File: config.mk
export PLATFORM = asap7
export DESIGN_NAME = instr_fetch_flat
export DESIGN_NICKNAME = d
export VERILOG_FILES = /design/src/rtl/core_pkg.sv /design/src/rtl/instr_fetch_if.sv /design/src/rtl/instr_fetch_pc_reg.sv /design/src/rtl/instr_fetch.sv /design/src/flat_wrapper.sv
export SDC_FILE = /design/constraint.sdc
export NUM_CORES = 1
export LEC_CHECK = 0
export BUFFER_PORTS_ARGS = -buffer_cell BUFx2_ASAP7_75t_R
export CELL_PAD_IN_SITES_DETAIL_PLACEMENT = 1
export CELL_PAD_IN_SITES_GLOBAL_PLACEMENT = 1
export CORE_MARGIN = 3
export CORE_UTILIZATION = 30
export CORNER = BC
export DETAILED_ROUTE_END_ITERATION = 8
export GPL_ROUTABILITY_DRIVEN = 0
export PLACE_DENSITY_LB_ADDON = 0.1
export SLEW_MARGIN = 30
export SYNTH_ARGS = -nofsm -noshare
export SYNTH_HDL_FRONTEND = slang
export SYNTH_SLANG_ARGS = --single-unit
File: constraint.sdc
# times in ps, capacitances in fF
create_clock -name clk -period 240 [get_ports clk]
set_clock_uncertainty 20 [all_clocks]
set_input_delay 24 -clock clk [delete_from_list [all_inputs] [get_ports clk]]
set_output_delay 24 -clock clk [all_outputs]
set_load 5 [all_outputs]
File: src/rtl/core_pkg.sv
// -----------------------------------------------------------------------------
// core_pkg
// Shared definitions for the single-issue RISC-V core front end.
//   fetch_state_t : fetch controller states (REQ, WAIT, FULL, DROP)
//   NOP_INSTR     : canonical NOP (addi x0, x0, 0) loaded into Instr on reset
//   OP_*          : major opcode values seen in Instr[6:0]
// No ports (package).
// -----------------------------------------------------------------------------
package core_pkg;

   typedef enum logic [1:0] {
      REQ  = 2'd0,
      WAIT = 2'd1,
      FULL = 2'd2,
      DROP = 2'd3
   } fetch_state_t;

   localparam logic [31:0] NOP_INSTR = 32'h00000013;

   localparam logic [6:0] OP_R      = 7'b0110011;
   localparam logic [6:0] OP_I      = 7'b0010011;
   localparam logic [6:0] OP_LOAD   = 7'b0000011;
   localparam logic [6:0] OP_STORE  = 7'b0100011;
   localparam logic [6:0] OP_BRANCH = 7'b1100011;

endpackage

File: src/rtl/instr_fetch_if.sv
// -----------------------------------------------------------------------------
// instr_fetch_if
// Bundles the fetch stage's instruction-memory handshake, the decode-side
// handshake and the branch redirect input.
//   master : fetch stage view (drives ImemReq/ImemAddr and the decode outputs)
//   slave  : environment view (memory, decode and execute redirect)
// Signals:
//   ImemReq, ImemAddr[ADDR_W], ImemValid, ImemData[32]      memory side
//   InstrValid, InstrReady, Instr[32], Op[7], Funct3[3],
//   Funct7[7], PcOut[ADDR_W]                                decode side
//   Redirect, BranchTarget[ADDR_W]                          execute redirect
// -----------------------------------------------------------------------------
interface instr_fetch_if #(
   parameter int ADDR_W = 8
);
   logic              ImemReq;
   logic [ADDR_W-1:0] ImemAddr;
   logic              ImemValid;
   logic [31:0]       ImemData;

   logic              InstrValid;
   logic              InstrReady;
   logic [31:0]       Instr;
   logic [6:0]        Op;
   logic [2:0]        Funct3;
   logic [6:0]        Funct7;
   logic [ADDR_W-1:0] PcOut;

   logic              Redirect;
   logic [ADDR_W-1:0] BranchTarget;

   modport master (
      output ImemReq, ImemAddr, InstrValid, Instr, Op, Funct3, Funct7, PcOut,
      input  ImemValid, ImemData, InstrReady, Redirect, BranchTarget
   );

   modport slave (
      input  ImemReq, ImemAddr, InstrValid, Instr, Op, Funct3, Funct7, PcOut,
      output ImemValid, ImemData, InstrReady, Redirect, BranchTarget
   );
endinterface

File: src/rtl/instr_fetch_pc_reg.sv
// -----------------------------------------------------------------------------
// pc_reg
// Program counter with reset value, +4 increment and redirect mux.
// Ports:
//   clk, rst_n  : clock, synchronous active-low reset
//   inc         : advance PC by 4 (wraps modulo 2^ADDR_W)
//   redirect    : load target with bits [1:0] cleared; wins over inc
//   target      : redirect address
//   pc          : current program counter
// -----------------------------------------------------------------------------
module pc_reg #(
   parameter int                ADDR_W   = 8,
   parameter logic [ADDR_W-1:0] RESET_PC = '0
) (
   input  logic              clk,
   input  logic              rst_n,
   input  logic              inc,
   input  logic              redirect,
   input  logic [ADDR_W-1:0] target,
   output logic [ADDR_W-1:0] pc
);

   always_ff @(posedge clk) begin
      if (!rst_n) begin
         pc <= RESET_PC;
      end else if (redirect) begin
         pc <= {target[ADDR_W-1:2], 2'b00};
      end else if (inc) begin
         pc <= pc + ADDR_W'(4);
      end
   end

endmodule

File: src/rtl/instr_fetch.sv
// -----------------------------------------------------------------------------
// instr_fetch
// Fetch stage: holds the PC, requests words from instruction memory, latches
// the returned word into the instruction register and offers it to decode.
// A taken-branch redirect reloads the PC and discards wrong-path responses.
// Ports:
//   clk, rst_n : clock, synchronous active-low reset
//   bus        : instr_fetch_if.master (memory, decode and redirect signals)
//   StallCnt   : cycles with InstrValid & ~InstrReady (FETCH_PERF_CNT_EN only)
//   FlushCnt   : cycles with Redirect asserted        (FETCH_PERF_CNT_EN only)
// Optional feature macro: FETCH_PERF_CNT_EN adds the saturating counters.
// -----------------------------------------------------------------------------
module instr_fetch
   import core_pkg::*;
#(
   parameter int                ADDR_W   = 8,
   parameter logic [ADDR_W-1:0] RESET_PC = '0
) (
   input  logic            clk,
   input  logic            rst_n,
   instr_fetch_if.master   bus
`ifdef FETCH_PERF_CNT_EN
   ,
   output logic [15:0]     StallCnt,
   output logic [15:0]     FlushCnt
`endif
);

   fetch_state_t      state;
   fetch_state_t      state_nxt;
   logic [31:0]       instr_q;
   logic [ADDR_W-1:0] pc;
   logic              imem_req;
   logic              instr_valid;
   logic              capture;
   logic              accept;

   pc_reg #(
      .ADDR_W   (ADDR_W),
      .RESET_PC (RESET_PC)
   ) u_pc_reg (
      .clk      (clk),
      .rst_n    (rst_n),
      .inc      (accept),
      .redirect (bus.Redirect),
      .target   (bus.BranchTarget),
      .pc       (pc)
   );

   always_ff @(posedge clk) begin
      if (!rst_n) begin
         state <= REQ;
      end else begin
         state <= state_nxt;
      end
   end

   always_comb begin
      state_nxt = state;
      unique case (state)
         REQ, WAIT: begin
            if (bus.Redirect) begin
               // A response arriving with the redirect is simply dropped;
               // otherwise one is still in flight and must be absorbed.
               state_nxt = bus.ImemValid ? REQ : DROP;
            end else if (bus.ImemValid) begin
               state_nxt = FULL;
            end else begin
               state_nxt = WAIT;
            end
         end
         FULL: begin
            if (bus.Redirect || bus.InstrReady) begin
               state_nxt = REQ;
            end
         end
         DROP: begin
            // A redirect here only moves the PC; the stale response still
            // has to be swallowed, and it may arrive in this very cycle.
            if (bus.ImemValid) begin
               state_nxt = REQ;
            end
         end
         default: state_nxt = REQ;
      endcase
   end

   always_comb begin
      // Held low throughout reset so the request appears only after release.
      imem_req    = rst_n && (state == REQ);
      instr_valid = (state == FULL);
      capture     = ((state == REQ) || (state == WAIT)) && bus.ImemValid && !bus.Redirect;
      accept      = instr_valid && bus.InstrReady;
   end

   always_ff @(posedge clk) begin
      if (!rst_n) begin
         instr_q <= NOP_INSTR;
      end else if (capture) begin
         instr_q <= bus.ImemData;
      end
   end

   assign bus.ImemReq    = imem_req;
   assign bus.ImemAddr   = pc;
   assign bus.InstrValid = instr_valid;
   assign bus.Instr      = instr_q;
   assign bus.Op         = instr_q[6:0];
   assign bus.Funct3     = instr_q[14:12];
   assign bus.Funct7     = instr_q[31:25];
   // PC only moves on accept or redirect, both of which also empty Instr.
   assign bus.PcOut      = pc;

`ifdef FETCH_PERF_CNT_EN
   function automatic logic [15:0] sat_inc(input logic [15:0] v);
      return (v == 16'hFFFF) ? v : v + 16'd1;
   endfunction

   always_ff @(posedge clk) begin
      if (!rst_n) begin
         StallCnt <= '0;
         FlushCnt <= '0;
      end else begin
         if (instr_valid && !bus.InstrReady) begin
            StallCnt <= sat_inc(StallCnt);
         end
         if (bus.Redirect) begin
            FlushCnt <= sat_inc(FlushCnt);
         end
      end
   end
`endif

endmodule

File: src/flat_wrapper.sv
// flat-port wrapper written by rule: the top's interface ports become plain ports
module instr_fetch_flat import core_pkg::*;
#(
   parameter int                ADDR_W   = 8,
   parameter logic [ADDR_W-1:0] RESET_PC = '0
)
  (clk, rst_n, bus_ImemReq, bus_ImemAddr, bus_InstrValid, bus_Instr, bus_Op, bus_Funct3, bus_Funct7, bus_PcOut, bus_ImemValid, bus_ImemData, bus_InstrReady, bus_Redirect, bus_BranchTarget);
  instr_fetch_if #(.ADDR_W(ADDR_W)) bus_i ();
  input  logic clk;
  input  logic rst_n;
  output wire logic [$bits(bus_i.ImemReq)-1:0] bus_ImemReq;
  output wire logic [$bits(bus_i.ImemAddr)-1:0] bus_ImemAddr;
  output wire logic [$bits(bus_i.InstrValid)-1:0] bus_InstrValid;
  output wire logic [$bits(bus_i.Instr)-1:0] bus_Instr;
  output wire logic [$bits(bus_i.Op)-1:0] bus_Op;
  output wire logic [$bits(bus_i.Funct3)-1:0] bus_Funct3;
  output wire logic [$bits(bus_i.Funct7)-1:0] bus_Funct7;
  output wire logic [$bits(bus_i.PcOut)-1:0] bus_PcOut;
  input wire logic [$bits(bus_i.ImemValid)-1:0] bus_ImemValid;
  input wire logic [$bits(bus_i.ImemData)-1:0] bus_ImemData;
  input wire logic [$bits(bus_i.InstrReady)-1:0] bus_InstrReady;
  input wire logic [$bits(bus_i.Redirect)-1:0] bus_Redirect;
  input wire logic [$bits(bus_i.BranchTarget)-1:0] bus_BranchTarget;
  assign bus_ImemReq = bus_i.ImemReq;
  assign bus_ImemAddr = bus_i.ImemAddr;
  assign bus_InstrValid = bus_i.InstrValid;
  assign bus_Instr = bus_i.Instr;
  assign bus_Op = bus_i.Op;
  assign bus_Funct3 = bus_i.Funct3;
  assign bus_Funct7 = bus_i.Funct7;
  assign bus_PcOut = bus_i.PcOut;
  assign bus_i.ImemValid = bus_ImemValid;
  assign bus_i.ImemData = bus_ImemData;
  assign bus_i.InstrReady = bus_InstrReady;
  assign bus_i.Redirect = bus_Redirect;
  assign bus_i.BranchTarget = bus_BranchTarget;
  instr_fetch #(.ADDR_W(ADDR_W), .RESET_PC(RESET_PC)) u_core (.clk(clk), .rst_n(rst_n), .bus(bus_i));
endmodule
# After elaboration in Yosys (flattened, before gate mapping)
# Index checks and enable logic that the tools add are counted.
# classes
n_addsub,1
bitwise,1
n_reduce_logical,12
n_mux,8
eq_ne,5
# ops
operator,n
$mux 8,2
$mux 2,5
$add 8x3->8 const B,1
$pmux 2 s3,1
$eq 2x2->1 const B,2
$logic_and 1x1->1,4
$reduce_or 2->1,2
$eq 2x1->1 const B,1
$logic_not 2->1,1
$logic_or 1x1->1,2
$ne 2x1->1 const B,1
$ne 2x2->1 const B,1
$reduce_and 2->1,1
$reduce_bool 2->1,1
$logic_not 1->1,1
$not 1->1,1
# word_totals
regBits,42
output_inout_bits,67
in_bits,45

# Logic depth before layout (Yosys ltp)
# Gate-level depths: netlist (run 1).
# depth
ltp_word,4
depth_mapped,6

# Modules after synthesis
# Synthesis (run 1) repeated with hierarchy kept, for this count alone.
# unflattened
hier_cells,236
hier_area_um2,29.991
# modules_own_cells
mod,cells_each,area_each_um2,seq_area_each_um2,n_inst
instr_fetch,191,24.349,9.914,1
pc_reg,45,5.642,1.750,1

# Worst setup path after synthesis (run 1)
# OpenSTA, ideal clock, no wires.
# synth_path
path_kind,reg-to-reg
startpoint,reg u_core.state[1]
endpoint,reg u_core.instr_q[6] (netlist: u_core.bus.Instr[6])
t_required_ps,204.8
n_path_buf,2
setup_time_ps,15.2
setup_slack_ps,61.8
path_stages_with_launch,7
synth_period_minus_slack_ps,178.2
t_arrival_ps,143.0
path_cell_list,DFFHQNx1 > INVx4 > OR3x1 > BUFx6f > BUFx12f > NAND2x1 > OA211x2
# synth_via
elab_chain_len,4
# synth_rtl
item,line,rtl
from (decl),instr_fetch.sv:29,fetch_state_t state;
from (signal assigned),instr_fetch.sv:54,state <= state_nxt;
$eq 2x1->1 or $logic_not 2->1 (tied branches),instr_fetch.sv:92,capture = ((state == REQ) || (state == WAIT)) && bus.ImemValid && !bus.Redirect;
$logic_or 1x1->1 *,instr_fetch.sv:92,
$logic_and 1x1->1 * (2 in series),instr_fetch.sv:92,
to (signal assigned),instr_fetch.sv:100,instr_q <= bus.ImemData;
to (decl),instr_fetch.sv:31,logic [31:0] instr_q;
# Mark *: on every way between the ends. The rest lies on a longest branch, timed or not.
# A chain may end at the register's enable or synchronous reset.

# Worst setup path in the final report (run 1)
# layout_path
startpoint,reg u_core.state[1]
endpoint,reg u_core.instr_q[24] (netlist: u_core.bus.Instr[24])
# The elaborated chain is that of the path after synthesis.

==> results of run 1 <==
[critical path, cell delays in order (launching register included)]
cell      delay, ps
DFFHQNx1         58
INVx4            10
OR3x2            27
BUFx3            31
NAND2x1          17
OA211x2          21
[what timing repair did]
item / 4_1_cts / 5_1_grt
hold buffers: 73 / 0
endpoints found under the hold margin: 40 / 0
gates resized for setup: 0 / 0
[final timing paths]
kind	endpoint	cells after the start
setup / recovery	u_core.bus.Instr[24]	5
hold / removal	u_core.bus.Instr[0]	4
setup reg to reg	u_core.bus.Instr[24]	5
hold reg to reg	u_core.bus.Instr[4]	2
[cell families (layout without fill, tap and decap cells)]
family | after synthesis | after routing | synth area share [%]
compound gates | 46 | 46 | 18.6
xor+xnor | 2 | 2 | 1.14
buf+inv | 84 | 232 | 20.0
flops | 40 | 40 | 41.5
other cells | 1 | 4 | 0.156
simple gates | 58 | 58 | 18.6
[synthesized netlist by cell type]
| library cell | count |
|---|---|
| AND3x1 | 6 |
| OR4x1 | 1 |
| AO21x1 | 5 |
| BUFx12f | 3 |
| OA221x2 | 1 |
| NAND2x1 | 32 |
| AND2x2 | 1 |
| OA21x2 | 7 |
| AND5x1 | 1 |
| INVx4 | 1 |
| BUFx6f | 2 |
| OR5x1 | 2 |
| INVx2 | 1 |
| AOI21x1 | 1 |
| INVx1 | 43 |
| XNOR2x2 | 2 |
| OR2x2 | 5 |
| BUFx3 | 2 |
| TIELOx1 | 1 |
| DFFHQNx1 | 40 |
| AO21x2 | 1 |
| AND4x1 | 4 |
| BUFx2 | 32 |
| OR3x1 | 6 |
| OA211x2 | 31 |
[cell type report]
type                    instances  area share, %
clock buffers                   7           2.53
inverters                      45           4.96
multi-input cells             106           26.4
flip-flops and latches         40           28.5
well taps                      68           4.85
tie cells                       4          0.428
repair buffers                180           32.3
[power breakdown]
group	total [mW]	internal, mW	leakage [nW]	switching [mW]
Sequential	0.289	0.274	6.38	0.0148
Clock	0.196	0.112	0.902	0.0847
Combinational	0.203	0.0939	17.4	0.109
[metal layers]
metal / up-vias / global-route usage (%) / part of all wire, %
M1: 1014 / - / -
M2: 1206 / 8.08 / 36
M3: 145 / 7.12 / 38
M4: 61 / 3.45 / 15
M5: 2 / 2.78 / 11
M6: 0 / 0 / 0
M7: - / 0 / 0
==> metrics.yaml, run 1 <==
outcome: "complete, no violations"
critical_path_class: "reg2reg"
m3_length_um: 339
reg2reg_from: "u_core.state[1]"
num_vias: 2428
finalNetCount: 427
route.m4.wl_um: 133
timing.fmax_ghz: 4.85
drc: 0
initial_core_util_pct: 31.8
avgSynthCellArea_um2: 0.122
maxSlewHeadroom_pct: 68.6
fin_total_pwr_mw: 0.688
synth-seq-area-share_pct: 41.5
tns_ps: 0
row_count: 34
synth.top_cells.by_area: "DFFHQNx1 42%, OA211x2 13%, NAND2x1 10%"
p_leak_nw: 24.7
utilization_pct: 46.3
wl_per_cell_um: 1.98
powerDensity_nw_per_um2: 16800
cts.path.max_buffers: 2
final_common_cell: "BUFx2"
final_antenna_net_count: 0
wirelength_um: 893
grt_usage_pct: 4.30
multi_input_area_um2: 10.8
area_growth_pct: 45.5
crit_required_ps: 252
crit_arrival_ps: 218
htreeDepth: 2
seq_area_um2: 11.7
core_area_um2: 88.2
layout_common_cells: "183 x BUFx2, 43 x INVx1, 40 x DFFHQNx1, 32 x NAND2x1, 31 x OA211x2"
drt-initial-drc-count: 18
synth-seq-cells: 40
dpl_worst_slack_ps: 39.7
dr.pass1.iters: 4
grt_pass1_wl_um: 1340
fp.dieW_um: 15.7
dieArea_um2: 246
critPathMaxFanout: 32
hold_ws_ps: 2.24
synthesis.instances: 231
min_period_ps: 206
grt_pass1_vias: 2433
cap_violations: 0
grt_start_max_net_pins: 44
setup_violations: 0
n_antenna_cell: 0
fin_cells: 450
place_hpwl_um: 690
final_cell_area_um2: 40.9
clock_sinks: 40
io_pins: 112
insertion_delay_ps: 40
worst_pin_slew_ps: 101
placed_cells: 370
portBuffers: 105
post-synth-top-area-cell: "DFFHQNx1"
tritoncts: "done"
die_y_um: 15.7
n_fill_cell: 682
holdCritStartpoint: "bus_ImemData[0]"
hold_path.class: "in2reg"
ir_drop_v: 0.00452
syn_area_um2: 28.1
hold_viol_final: 0
slew_viol_final: 0
fin_crit_sh_pct: 85.9
start_kind: "flip-flop"
vias_per_cell: 5.40
gr-total-overflow: 0
drive_gt1_share_pct: 62.3
wl_m2_um: 319
post-cts-setup-buffers: 0
grt_setup_unrepaired: "no"
largest_register_ffs: 32
synth.distinct_cells: 25
yosys_warnings: 1
path_clk_slew_ps: 28
end_kind: "flip-flop"
crit_start: "u_core.state[1]"
synth_top_cell_area_share_pct: 41.5
setup_ws_ps: 33.8
r2r_slack_ps: 34
placed_area_um2: 34.5
cts_buffers: 5
cts_root_buf: "BUFx2"
No activity file was read; power rests on OpenSTA's default activity.
==> run 2, diff against run 1 <==
--- a/config.mk
+++ b/config.mk
@@ -9,7 +9,7 @@
 export CELL_PAD_IN_SITES_DETAIL_PLACEMENT = 1
 export CELL_PAD_IN_SITES_GLOBAL_PLACEMENT = 1
 export CORE_MARGIN = 3
-export CORE_UTILIZATION = 30
+export CORE_UTILIZATION = 34
 export CORNER = BC
 export DETAILED_ROUTE_END_ITERATION = 8
 export GPL_ROUTABILITY_DRIVEN = 0
==> run 2 against run 1 <==
  * Die area down 7.3%
  * Total power down 0.22%
  * Sequential power about the same
  * Wire length up 0.56%
==> metrics.yaml, run 2 (synthesis gave the netlist of run 1 again) <==
gr-usage-m3_pct: 7.82  # +0.70 points
grt_setup_unrepaired: "no"
portBuffers: 105  # unchanged
hold_viol_final: 0  # unchanged
drt-initial-drc-count: 52  # +34
start_kind: "flip-flop"
grt_start_max_net_pins: 65  # +48%
cts_buffers: 5  # unchanged
grt_pass1_vias: 2496  # +2.6%
drc: 0  # unchanged
p_switching_mw: 0.207  # -0.77%
hold_end: "u_core.bus.Instr[4]"
place_hpwl_um: 676  # -2.1%
switching_share_pct: 30.1  # -0.17 points
cp_slowest_cell: "DFFHQNx1"
end_kind: "flip-flop"
gr-total-overflow: 0  # unchanged
cts_resized: 0  # unchanged
finalNetCount: 427  # unchanged
critPathBufInv: 2  # unchanged
dr.pass1.iters: 4  # unchanged
placed_area_um2: 34.3  # -0.59%
p_int_mw: 0.480  # about the same
insertion_delay_ps: 39  # about the same
io_pins: 112  # unchanged
fp.dieW_um: 15.1  # -3.7%
n_antenna_cell: 0  # unchanged
die_y_um: 15.1  # -3.7%
m4_usage_pct: 3.71  # +0.26 points
htreeDepth: 2  # unchanged
vias_per_cell: 5.46  # +1.1%
layout_common_cells: "184 x BUFx2, 43 x INVx1, 40 x DFFHQNx1, 32 x NAND2x1, 31 x OA211x2"
area_growth_pct: 45.0
route.m4.wl_um: 129  # -3.0%
final_cell_area_um2: 40.8  # -0.32%
ir_drop_v: 0.00446  # -1.2%
wl_per_cell_um: 2.01  # +1.5%
critPathMaxFanout: 64  # +100%
holdPathStages: 4  # unchanged
r2r_slack_ps: 34  # about the same
min_period_ps: 206  # +0.200 ps
crit_required_ps: 251  # about the same
pwr-share-comb_pct: 29.6  # +0.2 points
powerDensity_nw_per_um2: 16900  # +0.10%
largest_register_ffs: 32  # unchanged
cp_slowest_stage_delay_ps: 59  # about the same
fin_crit_sh_pct: 86.0  # about the same
grt_usage_pct: 4.70  # +0.40 points
cts.path.max_buffers: 2  # unchanged
initial_core_util_pct: 36.1  # +4.2 points
path_clk_slew_ps: 28  # about the same
timing.fmax_ghz: 4.84  # about the same
multi_input_area_um2: 10.8  # unchanged
clock_sinks: 40  # unchanged
holdCritStartpoint: "bus_ImemData[4]"
num_vias: 2434  # +0.25%
core_area_um2: 77.9  # -12%
grt_pass1_wl_um: 1340  # +0.52%
final_common_cell: "BUFx2"
setup_violations: 0  # unchanged
r2r_cells: 5  # unchanged
p_leak_nw: 24.6  # -0.26%
m3_length_um: 345  # +1.8%
cp_top_family: "flip-flops"
wirelength_um: 898  # +0.56%
rr_endpoint: "u_core.bus.Instr[6]"
wl_m2_um: 307  # -3.8%
tns_ps: 0  # unchanged
seq_area_um2: 11.7  # unchanged
slew_viol_final: 0  # unchanged
outcome: "complete, no violations"
cts_root_buf: "BUFx2"
row_count: 32  # -5.9%
top_usage_layer: "M2"
critical_path_class: "reg2reg"
hold_ws_ps: 2.99  # +0.751 ps
grt_use_m2_pct: 8.46  # +0.38 points
seqPwrFrac_pct: 42.1  # about the same
crit_arrival_ps: 217  # about the same
path_cells: "INVx4, OR3x2, BUFx6f, NAND2x1, OA211x2"
maxSlewHeadroom_pct: 68.8  # +0.17 points
reg2reg_from: "u_core.state[1]"
hold_path.class: "in2reg"
drive_gt1_share_pct: 62.3  # unchanged
dieArea_um2: 228  # -7.3%
p_clk_share_pct: 28.4  # about the same
cap_violations: 0  # unchanged
n_fill_cell: 612  # -10%
tritoncts: "done"
worst_pin_slew_ps: 100  # -0.559 ps
final_antenna_net_count: 0  # unchanged
## run 2: worst max path at each step
stage,end,startpoint,depth (start not counted)
floorplan,u_core.bus.Instr[6],u_core.state[1],6
global placement,u_core.bus.Instr[9],u_core.state[1],5
detailed placement,u_core.bus.Instr[7],u_core.state[1],5
CTS,u_core.bus.Instr[7],u_core.state[1],5
global route,u_core.bus.Instr[2],u_core.state[1],5
finish,u_core.bus.Instr[6],u_core.state[1],5
## run 2: power by group through the flow
stage	registers [mW]	logic, mW	clock network (mW)
6_report	0.289	0.203	0.195
5_1_grt	0.291	0.215	0.207
4_1_cts	0.289	0.206	0.199
3_5_place_dp	0.299	0.178	0
3_3_place_gp	0.299	0.178	0
2_1_floorplan	0.297	0.141	0
## run 2: area by class of cell
class                   instances  share of cell area, %
well taps                      64                   4.58
tie cells                       4                  0.429
repair buffers                180                   32.4
flip-flops and latches         40                   28.6
inverters                      45                   4.97
multi-input cells             106                   26.5
clock buffers                   7                   2.54
## run 2: worst reg2reg max path, stage by stage (launching register included)
cell	delay, ps
DFFHQNx1	59
INVx4	11
OR3x2	25
BUFx6f	30
NAND2x1	31
OA211x2	22
## run 2: per-stage QoR
stage	setup slack (ps)	utilization (%)	total power [mW]	cells
2_1_floorplan	61.8	-	0.438	234
3_3_place_gp	38.1	44.0	0.477	365
3_5_place_dp	38.6	44.0	0.477	365
4_1_cts	37.4	52.2	0.694	445
5_1_grt	18.7	52.3	0.713	446
6_report	33.6	52.3	0.687	446
## run 2: what timing repair did
item / CTS / global route
hold endpoints to repair: 40 / 1
hold buffers: 73 / 1
setup endpoints to repair: 0 / 0
setup buffers: 0 / 0
## run 2: per-layer routing
layer / vias up / part of all wire [%]
M7: - / 0
M6: 0 / 0
M5: 0 / 13
M4: 66 / 14
M3: 148 / 38
M2: 1206 / 34
M1: 1014 / -
==> run 3, diff against run 2 <==
--- a/config.mk
+++ b/config.mk
@@ -13,6 +13,7 @@
 export CORNER = BC
 export DETAILED_ROUTE_END_ITERATION = 8
 export GPL_ROUTABILITY_DRIVEN = 0
+export MAX_ROUTING_LAYER = M5
 export PLACE_DENSITY_LB_ADDON = 0.1
 export SLEW_MARGIN = 30
 export SYNTH_ARGS = -nofsm -noshare
==> run 3 against run 2 <==
  * Sequential share of layout area about the same
  * Critical path type unchanged
  * Final cell count rose by 0.22%
  * Clock power fell by 7%
  * Via count shrank 0.37%
  * Register-to-register slack got worse by 12 ps
  * Design area shrank 0.11%
  * Global-route usage rose by 1.4 points
  * First-iteration DRC count up 21%
  * Sequential cell count did not move
  * Core utilization shrank 0.056 points
==> metrics.yaml, run 3 (synthesis gave the netlist of run 1 again) <==
outcome: "complete, no violations"
tritoncts: "done"
grt_start_max_net_pins: 65  # unchanged
powerDensity_nw_per_um2: 16600  # -1.6%
cap_violations: 0  # unchanged
worst_pin_slew_ps: 112  # +11.6 ps
gr-total-overflow: 0  # unchanged
hold_path.class: "in2reg"
drt-initial-drc-count: 63  # +21%
fp.dieW_um: 15.1  # unchanged
n_antenna_cell: 0  # unchanged
cp_top_family: "flip-flops"
drc: 0  # unchanged
seqPwrFrac_pct: 42.8  # +0.7 points
switching_share_pct: 30.7  # +0.64 points
htreeDepth: 2  # unchanged
clock_sinks: 40  # unchanged
cp_slowest_stage_delay_ps: 59  # about the same
p_leak_nw: 24.5  # -0.40%
tns_ps: 0  # unchanged
cts_root_buf: "BUFx2"
num_vias: 2425  # -0.37%
dr.pass1.iters: 4  # unchanged
slew_viol_final: 0  # unchanged
area_growth_pct: 44.9
place_hpwl_um: 672  # -0.53%
vias_per_cell: 5.43  # -0.59%
start_kind: "flip-flop"
fin_total_pwr_mw: 0.675  # -1.7%
wirelength_um: 897  # -0.11%
maxSlewHeadroom_pct: 65.1  # -3.6 points
cts.path.max_buffers: 2  # unchanged
critPathMaxFanout: 64  # unchanged
final_antenna_net_count: 0  # unchanged
crit_required_ps: 251  # about the same
layout_common_cells: "185 x BUFx2, 43 x INVx1, 40 x DFFHQNx1, 32 x NAND2x1, 31 x OA211x2"
grt_pass1_wl_um: 1350  # +0.15%
final_common_cell: "BUFx2"
fin_crit_sh_pct: 90.9  # +4.9 points
dieArea_um2: 228  # unchanged
path_clk_slew_ps: 27  # about the same
p_int_mw: 0.468  # -2.6%
pwr-share-comb_pct: 30.2  # +0.6 points
crit_arrival_ps: 229  # +12 ps
end_kind: "flip-flop"
critical_path_class: "reg2reg"
core_area_um2: 77.9  # unchanged
row_count: 32  # unchanged
drive_gt1_share_pct: 62.4  # +0.098 points
min_period_ps: 218  # +11.7 ps
hold_viol_final: 0  # unchanged
grt_setup_unrepaired: "no"
seq_area_um2: 11.7  # unchanged
grt_pass1_vias: 2486  # -0.40%
cts_buffers: 5  # unchanged
die_y_um: 15.1  # unchanged
path_cells: "INVx4, OR3x2, BUFx6f, NAND2x1, OA211x2"
portBuffers: 105  # unchanged
insertion_delay_ps: 39  # about the same
cts_resized: 0  # unchanged
p_clk_share_pct: 27.0  # -1.4 points
post-cts-setup-buffers: 0  # unchanged
finalNetCount: 427  # unchanged
largest_register_ffs: 32  # unchanged
critPathBufInv: 2  # unchanged
n_fill_cell: 661  # +8.0%
wl_per_cell_um: 2.01  # -0.33%
initial_core_util_pct: 36.1  # unchanged
grt_usage_pct: 6.07  # +1.4 points
io_pins: 112  # unchanged
cp_slowest_cell: "DFFHQNx1"
multi_input_area_um2: 10.8  # unchanged
p_switching_mw: 0.207  # +0.41%
setup_violations: 0  # unchanged
timing.fmax_ghz: 4.58  # -5.4%
ir_drop_v: 0.00446  # -0.16%
[run 3: cell count changes in the layout (fill, tap and decap cells not counted)]
cell / change
BUFx12: -1
BUFx2: +1
BUFx4f: +1
[run 3: worst paths after layout]
kind / cells past startpoint / endpoint / slack (ps) / start
setup reg to reg: 5 / u_core.bus.Instr[7] / 22 / u_core.state[1]
hold reg to reg: 2 / u_core.bus.Instr[4] / 28 / u_core.bus.Instr[4]
setup / recovery: 5 / u_core.bus.Instr[7] / 22 / u_core.state[1]
hold / removal: 4 / u_core.bus.Instr[4] / 3 / bus_ImemData[4]
[run 3: worst register-to-register path, delay by kind of cell, from the launching register on]
kind / cells / stage delay [ps]
DFF: 1 / 59
and+or+nand+nor: 2 / 74
AOI/OAI and AO/OA: 1 / 22
buffers and inverters: 2 / 36
[run 3: through the flow]
step                      cells  utilization, %  worst slack, ps  instance area, um2  hold slack (ps)
after floorplan             234               -             61.8                28.2             13.3
after global placement      365            44.0             37.8                34.3             26.4
after detailed placement    365            44.0             38.8                34.3             26.6
after CTS                   446            52.2             38.3                40.6            0.576
after global routing        447            52.2             23.3                40.7          -0.0913
final                       447            52.2             21.8                40.7             2.77
[run 3: repair_timing]
action,4_1_cts,5_1_grt
endpoints found under the setup margin,0,0
hold buffers,73,1
hold endpoints to repair,40,1
[run 3: power groups by stage]
stage | clock network, mW | logic (mW) | registers [mW]
final | 0.182 | 0.204 | 0.289
after floorplan | 0 | 0.141 | 0.297
after global routing | 0.196 | 0.214 | 0.291
after CTS | 0.187 | 0.205 | 0.289
after global placement | 0 | 0.178 | 0.299
after detailed placement | 0 | 0.178 | 0.299
[run 3: layout make-up]
class / count / share of cell area [%]
inverters: 45 / 4.98
well taps: 64 / 4.58
tie cells: 4 / 0.430
clock buffers: 8 / 2.44
repair buffers: 180 / 32.4
flip-flops and latches: 40 / 28.7
multi-input cells: 106 / 26.5
[run 3: routing by layer]
layer	GRT usage, %	vias to the layer above	wire length, um
M6	-	0	0
M4	3.07	65	103
M3	8.29	135	371
M5	2.78	0	91
M7	-	-	0
M1	-	1015	-
M2	8.96	1210	331
